<file path="src/rtl/tl_rx_read_handler_cpl_vc_arbiter.sv">
`default_nettype none
// ============================================================================
// Module   : tl_rx_read_handler_cpl_vc_arbiter
// Purpose  : Round-robin sharing of the RX read-handler completion controller
//            between NUM_VC virtual-channel completion buffers. Steers the
//            granted VC's head-completion info to the controller and returns
//            the controller's read-pointer control bus to that VC only.
// Revision : 1.0 - initial release
// ============================================================================
module tl_rx_read_handler_cpl_vc_arbiter #(
    parameter int NUM_VC           = 2,
    parameter int CPL_FLAGS_WIDTH  = 2,
    parameter int PAYLOAD_LENGTH   = 10,
    parameter int R_CTRL_BUS_WIDTH = 5
) (
    input  logic                                 i_clk,
    input  logic                                 i_rst,
    input  logic [NUM_VC*CPL_FLAGS_WIDTH-1:0]    i_vc_cpl_empty_flags,
    input  logic [NUM_VC-1:0]                    i_vc_cpl_fmt_data_bit,
    input  logic [NUM_VC*PAYLOAD_LENGTH-1:0]     i_vc_cpl_length_field,
    input  logic [R_CTRL_BUS_WIDTH-1:0]          i_r_completion_ctrl,
    output logic [CPL_FLAGS_WIDTH-1:0]           o_cpl_empty_flags,
    output logic                                 o_cpl_fmt_data_bit,
    output logic [PAYLOAD_LENGTH-1:0]            o_cpl_length_field,
    output logic [NUM_VC*R_CTRL_BUS_WIDTH-1:0]   o_vc_r_completion_ctrl,
    output logic [NUM_VC-1:0]                    o_grant,
    output logic                                 o_grant_valid
);

    localparam int PTR_W = (NUM_VC > 1) ? $clog2(NUM_VC) : 1;

    localparam logic [1:0] c_st_idle    = 2'd0;
    localparam logic [1:0] c_st_granted = 2'd1;
    localparam logic [1:0] c_st_gap     = 2'd2;

    localparam logic [PTR_W-1:0] c_last_vc = PTR_W'(NUM_VC - 1);

    logic [1:0]        r_state;
    logic [PTR_W-1:0]  r_rr_ptr;
    logic [PTR_W-1:0]  r_grant_idx;
    logic [NUM_VC-1:0] r_grant;

    logic [NUM_VC-1:0] w_req;
    logic [PTR_W-1:0]  w_winner;
    logic [NUM_VC-1:0] w_winner_onehot;
    logic              w_granted;
    logic              w_hdr_inc;

    // First requester found scanning upward from ptr, wrapping at NUM_VC.
    function automatic logic [PTR_W-1:0] f_pick(input logic [NUM_VC-1:0] req,
                                                input logic [PTR_W-1:0]  ptr);
        logic [PTR_W-1:0] idx;
        logic             found;
        f_pick = ptr;
        found  = 1'b0;
        idx    = ptr;
        for (int i = 0; i < NUM_VC; i++) begin
            if (!found && req[idx]) begin
                found  = 1'b1;
                f_pick = idx;
            end
            idx = (idx == c_last_vc) ? '0 : idx + PTR_W'(1);
        end
    endfunction

    // A VC requests service only when its head header is present.
    always_comb begin
        w_req = '0;
        for (int k = 0; k < NUM_VC; k++) begin
            w_req[k] = ~i_vc_cpl_empty_flags[k*CPL_FLAGS_WIDTH + CPL_FLAGS_WIDTH - 1];
        end
    end

    // Round-robin winner and its one-hot form, used only to load the grant register.
    always_comb begin
        w_winner        = f_pick(w_req, r_rr_ptr);
        w_winner_onehot = '0;
        for (int k = 0; k < NUM_VC; k++) begin
            if (w_winner == PTR_W'(k)) begin
                w_winner_onehot[k] = 1'b1;
            end
        end
    end

    assign w_granted = (r_state == c_st_granted);
    assign w_hdr_inc = i_r_completion_ctrl[R_CTRL_BUS_WIDTH-1];

    // Arbitration FSM: IDLE arbitrates, GRANTED holds until hdr_inc, GAP lets buffer flags settle.
    always_ff @(posedge i_clk or posedge i_rst) begin
        if (i_rst) begin
            r_state     <= c_st_idle;
            r_rr_ptr    <= '0;
            r_grant_idx <= '0;
            r_grant     <= '0;
        end else begin
            case (r_state)
                c_st_idle: begin
                    if (|w_req) begin
                        r_state     <= c_st_granted;
                        r_grant_idx <= w_winner;
                        r_grant     <= w_winner_onehot;
                    end
                end
                c_st_granted: begin
                    if (w_hdr_inc) begin
                        r_state  <= c_st_gap;
                        r_grant  <= '0;
                        r_rr_ptr <= (r_grant_idx == c_last_vc) ? '0 : r_grant_idx + PTR_W'(1);
                    end
                end
                c_st_gap: begin
                    r_state <= c_st_idle;
                end
                default: begin
                    r_state <= c_st_idle;
                    r_grant <= '0;
                end
            endcase
        end
    end

    // Head-completion mux, selected only by the registered grant; idle value otherwise.
    always_comb begin
        o_cpl_empty_flags  = '1;
        o_cpl_fmt_data_bit = 1'b0;
        o_cpl_length_field = '0;
        if (w_granted) begin
            for (int k = 0; k < NUM_VC; k++) begin
                if (r_grant_idx == PTR_W'(k)) begin
                    o_cpl_empty_flags  = i_vc_cpl_empty_flags[k*CPL_FLAGS_WIDTH +: CPL_FLAGS_WIDTH];
                    o_cpl_fmt_data_bit = i_vc_cpl_fmt_data_bit[k];
                    o_cpl_length_field = i_vc_cpl_length_field[k*PAYLOAD_LENGTH +: PAYLOAD_LENGTH];
                end
            end
        end
    end

    // Control bus goes back to the granted VC only; everything else sees zero.
    generate
        for (genvar k = 0; k < NUM_VC; k++) begin : g_ctrl_demux
            assign o_vc_r_completion_ctrl[k*R_CTRL_BUS_WIDTH +: R_CTRL_BUS_WIDTH] =
                (w_granted && r_grant[k]) ? i_r_completion_ctrl : '0;
        end
    endgenerate

    assign o_grant       = r_grant;
    assign o_grant_valid = w_granted;

endmodule
`default_nettype wire
</file>
<file path="config.mk">
export PLATFORM = asap7
export DESIGN_NAME = tl_rx_read_handler_cpl_vc_arbiter
export DESIGN_NICKNAME = d
export VERILOG_FILES = /design/src/rtl/tl_rx_read_handler_cpl_vc_arbiter.sv
export SDC_FILE = /design/constraint.sdc
export NUM_CORES = 1
export LEC_CHECK = 0
export BUFFER_PORTS_ARGS = -buffer_cell BUFx2_ASAP7_75t_R
export CAP_MARGIN = 20
export CORE_MARGIN = 1
export CORE_UTILIZATION = 40
export CORNER = TC
export CTS_BUF_LIST = BUFx16f_ASAP7_75t_R
export CTS_CLUSTER_SIZE = 12
export DETAILED_ROUTE_END_ITERATION = 10
export HOLD_SLACK_MARGIN = 2.0
export PLACE_DENSITY_LB_ADDON = 0.15
export SYNTH_ARGS = -nofsm -noshare
export SYNTH_HDL_FRONTEND = slang
export SYNTH_SLANG_ARGS = --single-unit
</file>
<file path="constraint.sdc">
# times in ps, capacitances in fF
create_clock -name i_clk -period 230 [get_ports i_clk]
set_input_delay 11.5 -clock i_clk [delete_from_list [all_inputs] [get_ports i_clk]]
set_output_delay 11.5 -clock i_clk [all_outputs]
set_load 2 [all_outputs]
</file>
=== Word-level counts from Yosys, hierarchy flattened ===
Cells that the tools add are included.

* Muxes and demuxes: 24
* Add/sub/neg operators: 2
* Reduce and logical (&&, ||, !) cells: 10
* Magnitude comparators: 2
* Bitwise logic cells: 3
* Eq/ne operators: 4

{| class="wikitable"
|+ Operators by type and width
! cell !! number
|-
| $mux W10 || 2
|-
| $mux W1 || 12
|-
| $mux W2 || 6
|-
| $mux W5 || 2
|-
| $pmux W2 S3 || 1
|-
| $reduce_and A2 Y1 || 3
|-
| $lt A1 B2 Y1 const B || 2
|-
| $ne A2 B2 Y1 const B || 2
|-
| $pmux W2 S2 || 1
|-
| $logic_and A1 B1 Y1 || 3
|-
| $not A1 Y1 || 3
|-
| $reduce_and A3 Y1 || 1
|-
| $add A1 B1 Y1 const B || 2
|-
| $eq A2 B1 Y1 const B || 1
|-
| $eq A2 B2 Y1 const B || 1
|-
| $logic_not A2 Y1 || 1
|-
| $reduce_or A2 Y1 || 1
|-
| $logic_not A1 Y1 || 1
|}

* Input bits: 33
* Register bits after elaboration: 6
* Word-level logic and storage cells: 49

=== Logic depth before layout (Yosys ltp) ===
Gate-level depths: netlist of run 1.

* Depth after elaboration: 10
* Depth in mapped cells: 5
* Mapped depth without buffers: 4

=== Least setup slack after synthesis of run 1 ===
No wires, ideal clock.

* Path type: reg2reg
* Start point: register r_state[0]
* End point: register r_grant[0], in the netlist o_grant[0]
* Setup time: 23.6 ps
* Stages on the path, launching flop included: 5
* Setup slack: 51.3 ps
* Buffers on the path: 0
* Clock period less this slack: 178.7 ps
* Arrival: 155.1 ps
* Cells stage by stage: DFFASRHQNx1 > NAND2x1 > AOI21x1 > OR3x1 > NAND2x1

* Cells in the longest elaborated chain, start to end: 3
* Elaborated cells between the ends (all ways): 8

{| class="wikitable"
|+ RTL lines
! what !! line !! source
|-
| start, declared || 38 || <nowiki>logic [1:0] r_state;</nowiki>
|-
| start signal, assigned || 91 || <nowiki>r_state <= c_st_idle;</nowiki>
|-
| start signal, assigned || 99 || <nowiki>r_state <= c_st_granted;</nowiki>
|-
| start signal, assigned || 106 || <nowiki>r_state <= c_st_gap;</nowiki>
|-
| $eq A2 B1 Y1 (tied with other cells) || 96 || <nowiki>case (r_state)</nowiki>
|-
| $ne A2 B2 Y1 (no source line) or $not A1 Y1 (tied branches) || -- ||
|-
| $reduce_and A3 Y1 (no source line) || -- ||
|-
| end signal, assigned || 101 || <nowiki>r_grant <= w_winner_onehot;</nowiki>
|-
| end, declared || 41 || <nowiki>logic [NUM_VC-1:0] r_grant;</nowiki>
|}

Several ways; a longest one is shown, not always the timed one.
A chain may end at the register's enable or synchronous reset.

=== Worst setup path in the final report of run 1 ===
* Start point: register r_grant_idx
* End point: output port o_cpl_length_field[7]

* Cells in the longest elaborated chain, start to end: 2

{| class="wikitable"
|+ RTL lines
! what !! line !! source
|-
| start, declared || 40 || <nowiki>logic [PTR_W-1:0] r_grant_idx;</nowiki>
|-
| start signal, assigned || 100 || <nowiki>r_grant_idx <= w_winner;</nowiki>
|-
| $mux W10 || 129 || <nowiki>if (r_grant_idx == PTR_W'(k)) begin</nowiki>
|-
| $mux W10 || 127 || <nowiki>if (w_granted) begin</nowiki>
|-
| end, declared || 24 || <nowiki>output logic [PAYLOAD_LENGTH-1:0] o_cpl_length_field,</nowiki>
|}

Every way passes these cells.

==> results of run 1 <==
-- final timing paths --
check / startpoint / endpoint / depth (start not counted)
max: r_grant_idx / o_cpl_length_field[7] / 5
min: i_rst / r_state[0] / 3
max reg2reg: r_state[1] / o_grant[0] / 6
min reg2reg: o_grant[0] / o_grant[0] / 2
max in group asynchronous: i_rst / r_grant_idx / 3
min in group i_clk: i_r_completion_ctrl[4] / r_state[1] / 2
-- layout by cell type, fill, tap and decap left out, drive strengths merged, types with 3 or more instances in the layout --
master	netlist	layout
AND2	25	25
BUF	5	69
INV	11	11
NAND2	5	5
AND3	9	9
DFFASRHQN	6	6
TIEHI	1	6
AO21	12	12
OA21	3	3
-- power breakdown --
group	switching [mW]	total, mW	internal, mW
logic	0.132	0.295	0.163
clock network	0.0181	0.108	0.0896
registers	0.0121	0.0638	0.0516
total	0.163	0.466	0.304
-- stage by stage --
stage,TNS [ps],setup WS (ps)
after global routing,-33.0,-5.13
after CTS,0,0.840
after detailed placement,0,31.9
after global placement,0,32.7
final,0,1.01
after floorplan,0,51.3
-- flip-flops by register name, summed over array words and instances (netlist names) --
name / count
r_state: 2
r_grant_idx: 1
r_rr_ptr: 1
o_grant: 2
-- critical path: cells and delay by family, from the launching register on --
family                 cells  cell delay (ps)
AO/OA/AOI/OAI              1               21
buffers and inverters      2               50
AND/OR/NAND/NOR            2               40
flip-flops                 1               72
-- logic make-up after synthesis --
logic type / count (synthesis)
other cells: 1
compound gates: 19
simple gates: 43
flops: 6
buf+inv: 16
-- area by class of cell --
cell class                 count  area (um^2)
clock buffer                   3        0.962
fill                         128         5.90
inverter                      11        0.539
multi-input combinational     62         5.77
sequential                     6         2.27
tap                           34        0.991
tie                            6        0.262
timing repair buffer          66         5.10
-- cell usage after synthesis, drive strengths merged --
cell        n
OR3         2
INV        11
AOI21       2
AND2       25
NAND2       5
DFFASRHQN   6
BUF         5
OA21        3
TIEHI       1
AND3        9
AO21       12
OA211       2
NOR2        2
-- per-layer routing --
layer | vias up | GRT usage [%]
M1 | 402 | -
M2 | 418 | 11.5
M3 | 70 | 11.6
M4 | 43 | 4.58
M5 | 0 | 4.49
M6 | 0 | 0
M7 | - | 0
-- what timing repair did --
item,4_1_cts,5_1_grt
resized for setup,9,1
hold endpoints to repair,6,0
endpoints found under the setup margin,10,9
gates cloned,0,0
setup buffers,4,0
hold buffers,1,0
==> qor.yml, run 1 <==
outcome: "complete, no violations"
holdCritPathClass: "in -> async"
ys_seq_area_share_pct: 24.5
start_util_pct: 42.5
dp_hpwl_um: 202
fin_skew_ps: 0.797
via_per_inst: 4.96
irDropWorstVdd_v: 0.00982
placed_cell_area_um2: 14.4
fin_cells: 188
final_util_pct: 72.9
wl_m2_um: 74
max_freq_mhz: 4370
synth_adder_area_share_pct: 0
yosys.area_share.simple_pct: 42.3
rrSetupSlack_ps: 26
drive_gt1_share_pct: 71.4
critPathRequiredTime_ps: 219
detail_route.wl_per_cell_um: 1.26
grt_pass1_wl_um: 368
crit_path_frequent_cell: "AND2x2"
final_area_um2: 15.9
start_kind: "register"
synthesis.area_um2: 9.27
synthDistinctLibCells: 17
drt_first_pass_iters: 2
num_io_pins: 59
chipWidth_um: 6.81
io_buffers: 58
finalSetupViolations: 0
hold_violations: 0
min_period_ps: 229
slowest_stage: "DFFASRHQNx1"
drt-total-wl_um: 236
total_power_mw: 0.466
synthXorXnorAreaFrac_pct: 0
synthTopCellsByArea: "DFFASRHQNx1, AND2x2, AO21x1"
first_iter_violations: 17
clockBufferDepth: 2
crit_fanout: 10
cap_violations: 0
root_buffer: "BUFx16f"
detail-route-antenna-nets: 0
synthToLayoutAreaGrowth_pct: 71.5
cpPeakStageDelay_ps: 72
core_um2: 21.8
grt_max_degree: 24
num_rows: 17
yosys_warnings: 1
overflow: 0
synth_comb_area_leader: "simple AND/OR/NAND/NOR gates"
slew_headroom_pct: 84.7
cp.arrival_ps: 217
wl_m3_um: 92
htree_levels: 1
nets: 189
clk_pin_slew_ps: 7
grt_setup_unrepaired: "true"
p_per_area_nw_per_um2: 29300
synth-seq-cells: 6
dieArea_um2: 46.4
drc: 0
tritoncts: "done"
vias: 933
wl_m4_um: 36
syn_area_per_cell_um2: 0.109
top_layer_used: "M5"
post-route-period-util_pct: 99.6
syn_inst: 85
place_inst: 180
numCtsBuffers: 3
grt_usage_pct: 6.45
yosys.area.top_type_share_pct: 24.5
yosys.area.top_type: "DFFASRHQNx1"
endpoint_kind: "primary output"
die-height_um: 6.81
antenna-diode-count: 0
leakagePower_nw: 14.9
grt_pass1_vias: 991
worstMarginPinSlew_ps: 48.9
crit_chain: "BUFx6f > AND2x2 > AO21x1 > AND2x2 > BUFx3"
drv_slew: 0
insertion_delay_ps: 34
hold_ws_ps: 4.14
gp_congestion: 0.492
synth_compound_area_share_pct: 19.7
cts.sinks: 6
crit_type: "reg -> out"
(Power assumes the default switching activity.)
==> run 2: changes to the inputs <==
==> constraint.sdc (replaced) <==
# times in ps, capacitances in fF
create_clock -name i_clk -period 260 [get_ports i_clk]
set_input_delay 13 -clock i_clk [delete_from_list [all_inputs] [get_ports i_clk]]
set_output_delay 13 -clock i_clk [all_outputs]
set_load 2 [all_outputs]
==> run 2 against run 1 <==
Utilization down 3.4 points. Clock skew barely moved. Critical path type unchanged. Power is 18% lower. Largest power group unchanged.
==> qor.yml, run 2 (same netlist as run 1, synthesis figures left out) <==
drc: 0  # unchanged
cap_violations: 0  # unchanged
outcome: "complete, no violations"
critPathRequiredTime_ps: 247  # +28 ps
nets: 183  # -3.2%
tritoncts: "done"
r2r_start: "r_state[0]"
detail_route.wl_per_cell_um: 1.24  # -1.1%
numCtsBuffers: 3  # unchanged
htree_levels: 1  # unchanged
grt_usage_pct: 6.05  # -0.40 points
core_um2: 21.8  # unchanged
crit_fanout: 23  # +13
fin_cells: 182  # -3.2%
tns_ps: 0  # unchanged
num_io_pins: 59  # unchanged
cp.arrival_ps: 227  # +9 ps
crit_type: "reg -> out"
post-route-period-util_pct: 92.3
drt_first_pass_iters: 2  # unchanged
drv_slew: 0  # unchanged
dp_hpwl_um: 202  # about the same
hold_violations: 0  # unchanged
fin_skew_ps: 0.772  # -0.0249 ps
start_util_pct: 42.5  # unchanged
synthToLayoutAreaGrowth_pct: 63.5
insertion_delay_ps: 34  # about the same
dieArea_um2: 46.4  # unchanged
layout_common_cells: "BUFx2, AND2x2, AO21x1"
max_freq_mhz: 4170
grt_setup_unrepaired: "false"
gp_congestion: 0.477  # -3.1%
final_common_cell: "BUFx2"
start_kind: "register"
leakagePower_nw: 13.6  # -8.9%
antenna-diode-count: 0  # unchanged
drt-total-wl_um: 226  # -4.2%
chipWidth_um: 6.81  # unchanged
detail-route-antenna-nets: 0  # unchanged
clk_pin_slew_ps: 7  # about the same
die-height_um: 6.81  # unchanged
startpoint: "r_state[0]"
p_per_area_nw_per_um2: 25300  # -14%
irDropWorstVdd_v: 0.00797  # -19%
grt_pass1_vias: 947  # -4.4%
cts.sinks: 6  # unchanged
first_iter_violations: 24  # +7
place_inst: 178  # -1.1%
fillers: 143  # +12%
worstMarginPinSlew_ps: 53.7  # +4.78 ps
drive_gt1_share_pct: 70.3  # -1.2 points
via_per_inst: 5.19  # +4.6%
min_period_ps: 240
slew_headroom_pct: 83.2  # -1.5 points
postCtsSetupBuffers: 0  # -4
finalSetupViolations: 0  # unchanged
seq_area_um2: 2.27  # unchanged
root_buffer: "BUFx16f"
io_buffers: 58  # unchanged
overflow: 0  # unchanged
num_rows: 17  # unchanged
endpoint_kind: "primary output"
grt_pass1_wl_um: 353  # -4.1%
grt_max_degree: 24  # unchanged
holdCritPathClass: "in -> async"
clockBufferDepth: 2  # unchanged
vias: 945  # +1.3%
multi_input_area_um2: 5.74  # -0.51%
## run 2: changes by cell type in the layout (fill, tap and decap cells not counted), sizes merged
cell	before	now
BUF	69	63
## run 2: per-layer routing
layer | part of all wire, % | track usage [%] | wire length (um) | up-vias
M1 | - | - | - | 390
M2 | 28 | 10.7 | 63 | 443
M3 | 42 | 11.6 | 95 | 77
M4 | 17 | 4.10 | 39 | 35
M5 | 12 | 3.51 | 28 | 0
M6 | 0 | 0 | 0 | 0
M7 | 0 | 0 | 0 | -
## run 2: stage by stage
step / util, % / worst slack [ps] / power (mW) / area [um^2] / hold WS, ps
global placement: 64.8 / 63.2 / 0.289 / 14.1 / 24.1
detailed placement: 64.8 / 59.7 / 0.292 / 14.1 / 24.0
global route: 69.5 / 15.0 / 0.400 / 15.2 / 7.06
floorplan: - / 81.3 / 0.248 / 9.49 / 4.55
CTS: 69.5 / 23.6 / 0.388 / 15.2 / 6.33
finish: 69.5 / 20.0 / 0.384 / 15.2 / 5.59
## run 2: layout make-up
type                            instances  share of cell area, %
Clock buffer                            3                   6.35
Inverter                               11                   3.56
Multi-Input combinational cell         62                   37.9
Sequential cell                         6                   15.0
Tap cell                               34                   6.54
Tie cell                                6                   1.73
Timing Repair Buffer                   60                   28.9
## run 2: path summary, 6_finish.rpt
| path | endpoint | slack (ps) | depth (start not counted) |
|---|---|---|---|
| max | o_cpl_empty_flags[1] | 20 | 5 |
| min | r_state[0] | 6 | 3 |
| max reg2reg | o_grant[0] | 73 | 4 |
| min reg2reg | o_grant[0] | 69 | 2 |
| max in group asynchronous | r_grant_idx | 242 | 3 |
| min in group i_clk | r_state[1] | 8 | 2 |
## run 2: power breakdown
| group | internal, mW | leakage, nW | switching [mW] |
|---|---|---|---|
| clock | 0.0793 | 1.53 | 0.0161 |
| combinational | 0.120 | 11.0 | 0.111 |
| sequential | 0.0457 | 1.05 | 0.0117 |
| total | 0.245 | 13.6 | 0.139 |
## run 2: worst max-delay path: stages, from the launching register on
cell	delay (ps)
DFFASRHQNx1	70
INVx2	15
AND2x4	32
OA211x2	45
INVx2	8
BUFx2	20
## run 2: timing repair
item                                    in CTS  in global routing
hold buffers                                 1                  0
endpoints found under the hold margin        6                  0
gates resized for setup                      0                  0
endpoints found under the setup margin       0                  0
==> run 3: changes to the inputs <==
--- a/config.mk
+++ b/config.mk
@@ -15,6 +15,7 @@
 export DETAILED_ROUTE_END_ITERATION = 10
 export HOLD_SLACK_MARGIN = 2.0
 export PLACE_DENSITY_LB_ADDON = 0.15
+export RECOVER_POWER = 100
 export SYNTH_ARGS = -nofsm -noshare
 export SYNTH_HDL_FRONTEND = slang
 export SYNTH_SLANG_ARGS = --single-unit
==> run 3 against run 2 <==
Utilization shrank 0.067 points. First-iteration DRC count is the same. Sequential power is essentially flat. Critical path depth is the same. Critical endpoint unchanged. Largest cell class unchanged.
==> qor.yml, run 3 (same netlist as run 1, synthesis figures left out) <==
r2r_start: "r_state[0]"
drt_first_pass_iters: 2  # unchanged
grt_pass1_vias: 947  # unchanged
layout_common_cells: "BUFx2, AND2x2, AO21x1"
holdCritPathClass: "in -> async"
wl_m2_um: 63  # unchanged
fin_skew_ps: 0.772  # unchanged
rrSetupSlack_ps: 73  # about the same
insertion_delay_ps: 34  # about the same
root_buffer: "BUFx16f"
detail-route-antenna-nets: 0  # unchanged
finalSetupViolations: 0  # unchanged
vias: 943  # -0.21%
dieArea_um2: 46.4  # unchanged
fin_cells: 182  # unchanged
irDropWorstVdd_v: 0.00797  # about the same
leakagePower_nw: 13.6  # -0.27%
antenna-diode-count: 0  # unchanged
worstMarginPinSlew_ps: 53.6  # -0.132 ps
synthToLayoutAreaGrowth_pct: 63.4  # about the same
total_power_mw: 0.383  # -0.26%
start_kind: "register"
min_period_ps: 240  # unchanged
drt-total-wl_um: 226  # unchanged
postCtsSetupBuffers: 0  # unchanged
dp_hpwl_um: 202  # unchanged
cts.sinks: 6  # unchanged
ff2ff_path_depth: 4  # unchanged
htree_levels: 1  # unchanged
endpoint_kind: "primary output"
crit_end: "o_cpl_empty_flags[1]"
wl_m4_um: 39  # unchanged
crit_type: "reg -> out"
nets: 183  # unchanged
place_inst: 178  # unchanged
tns_ps: 0  # unchanged
wl_m3_um: 95  # unchanged
pre_cts_slack_ps: 59.7  # unchanged
p_per_area_nw_per_um2: 25300  # -0.16%
max_freq_mhz: 4170  # unchanged
overflow: 0  # unchanged
core_um2: 21.8  # unchanged
tritoncts: "done"
grt_pass1_wl_um: 353  # unchanged
final_common_cell: "BUFx2"
start_util_pct: 42.5  # unchanged
first_iter_violations: 24  # unchanged
drc: 0  # unchanged
clockBufferDepth: 2  # unchanged
post-route-period-util_pct: 92.3  # unchanged
drv_slew: 0  # unchanged
final_util_pct: 69.5  # about the same
num_io_pins: 59  # unchanged
gp_congestion: 0.477  # unchanged
grt_setup_unrepaired: "false"
num_rows: 17  # unchanged
detail_route.wl_per_cell_um: 1.24  # unchanged
grt_max_degree: 24  # unchanged
io_buffers: 58  # unchanged
critPathRequiredTime_ps: 247  # about the same
finalWorstSetupSlack_ps: 20.0  # unchanged
clk_pin_slew_ps: 7  # about the same
slew_headroom_pct: 83.3  # about the same
startpoint: "r_state[0]"
hold_violations: 0  # unchanged
drive_gt1_share_pct: 70.3  # unchanged
chipWidth_um: 6.81  # unchanged
numCtsBuffers: 3  # unchanged
outcome: "complete, no violations"
crit_fanout: 23  # unchanged
via_per_inst: 5.18  # -0.21%
grt_usage_pct: 6.05  # unchanged
r2r_end: "o_grant[0]"
die-height_um: 6.81  # unchanged
cap_violations: 0  # unchanged
cp.arrival_ps: 227  # about the same
run 3: where the power goes:
part	internal, mW	switching, mW	total, mW
clock	0.0793	0.0161	0.0954
sequential	0.0457	0.0117	0.0574
combinational	0.119	0.111	0.231
total	0.244	0.139	0.383
run 3: metrics by stage:
step | hold slack [ps] | cell area (um^2)
2_1_floorplan | 4.55 | 9.49
3_3_place_gp | 24.1 | 14.1
3_5_place_dp | 24.0 | 14.1
4_1_cts | 6.33 | 15.2
5_1_grt | 7.06 | 15.1
6_report | 5.59 | 15.1
run 3: what timing repair did:
item                                   4_1_cts  5_1_grt
endpoints found under the hold margin        6        0
hold buffers                                 1        0
resized for setup                            0        0
run 3: metal layers:
layer,share of wire [%],up-vias,global-route usage [%]
M1,-,390,-
M2,28,441,10.7
M3,42,77,11.6
M4,17,35,4.10
M5,12,0,3.51
M6,0,0,0
M7,0,-,0
run 3: how the worst min path moves through the flow:
stage	startpoint	to	slack, ps
after floorplan	i_rst	o_grant[0]	5
after global placement	i_rst	r_state[0]	24
after detailed placement	i_rst	r_state[1]	24
after CTS	i_rst	r_state[1]	6
after global routing	i_rst	r_state[0]	7
final	i_rst	r_state[0]	6
run 3: layout make-up:
class / instances / area, um^2
multi-input cells: 62 / 5.74
inverters: 11 / 0.539
well taps: 34 / 0.991
fillers: 143 / 6.66
clock buffers: 3 / 0.962
flip-flops and latches: 6 / 2.27
tie cells: 6 / 0.262
repair buffers: 60 / 4.37
run 3: critical path, cell delays in order (launching register included):
cell and delay [ps]:
DFFASRHQNx1 70, INVx2 15, AND2x4 32, OA211x2 45
INVx2 8, BUFx2 20
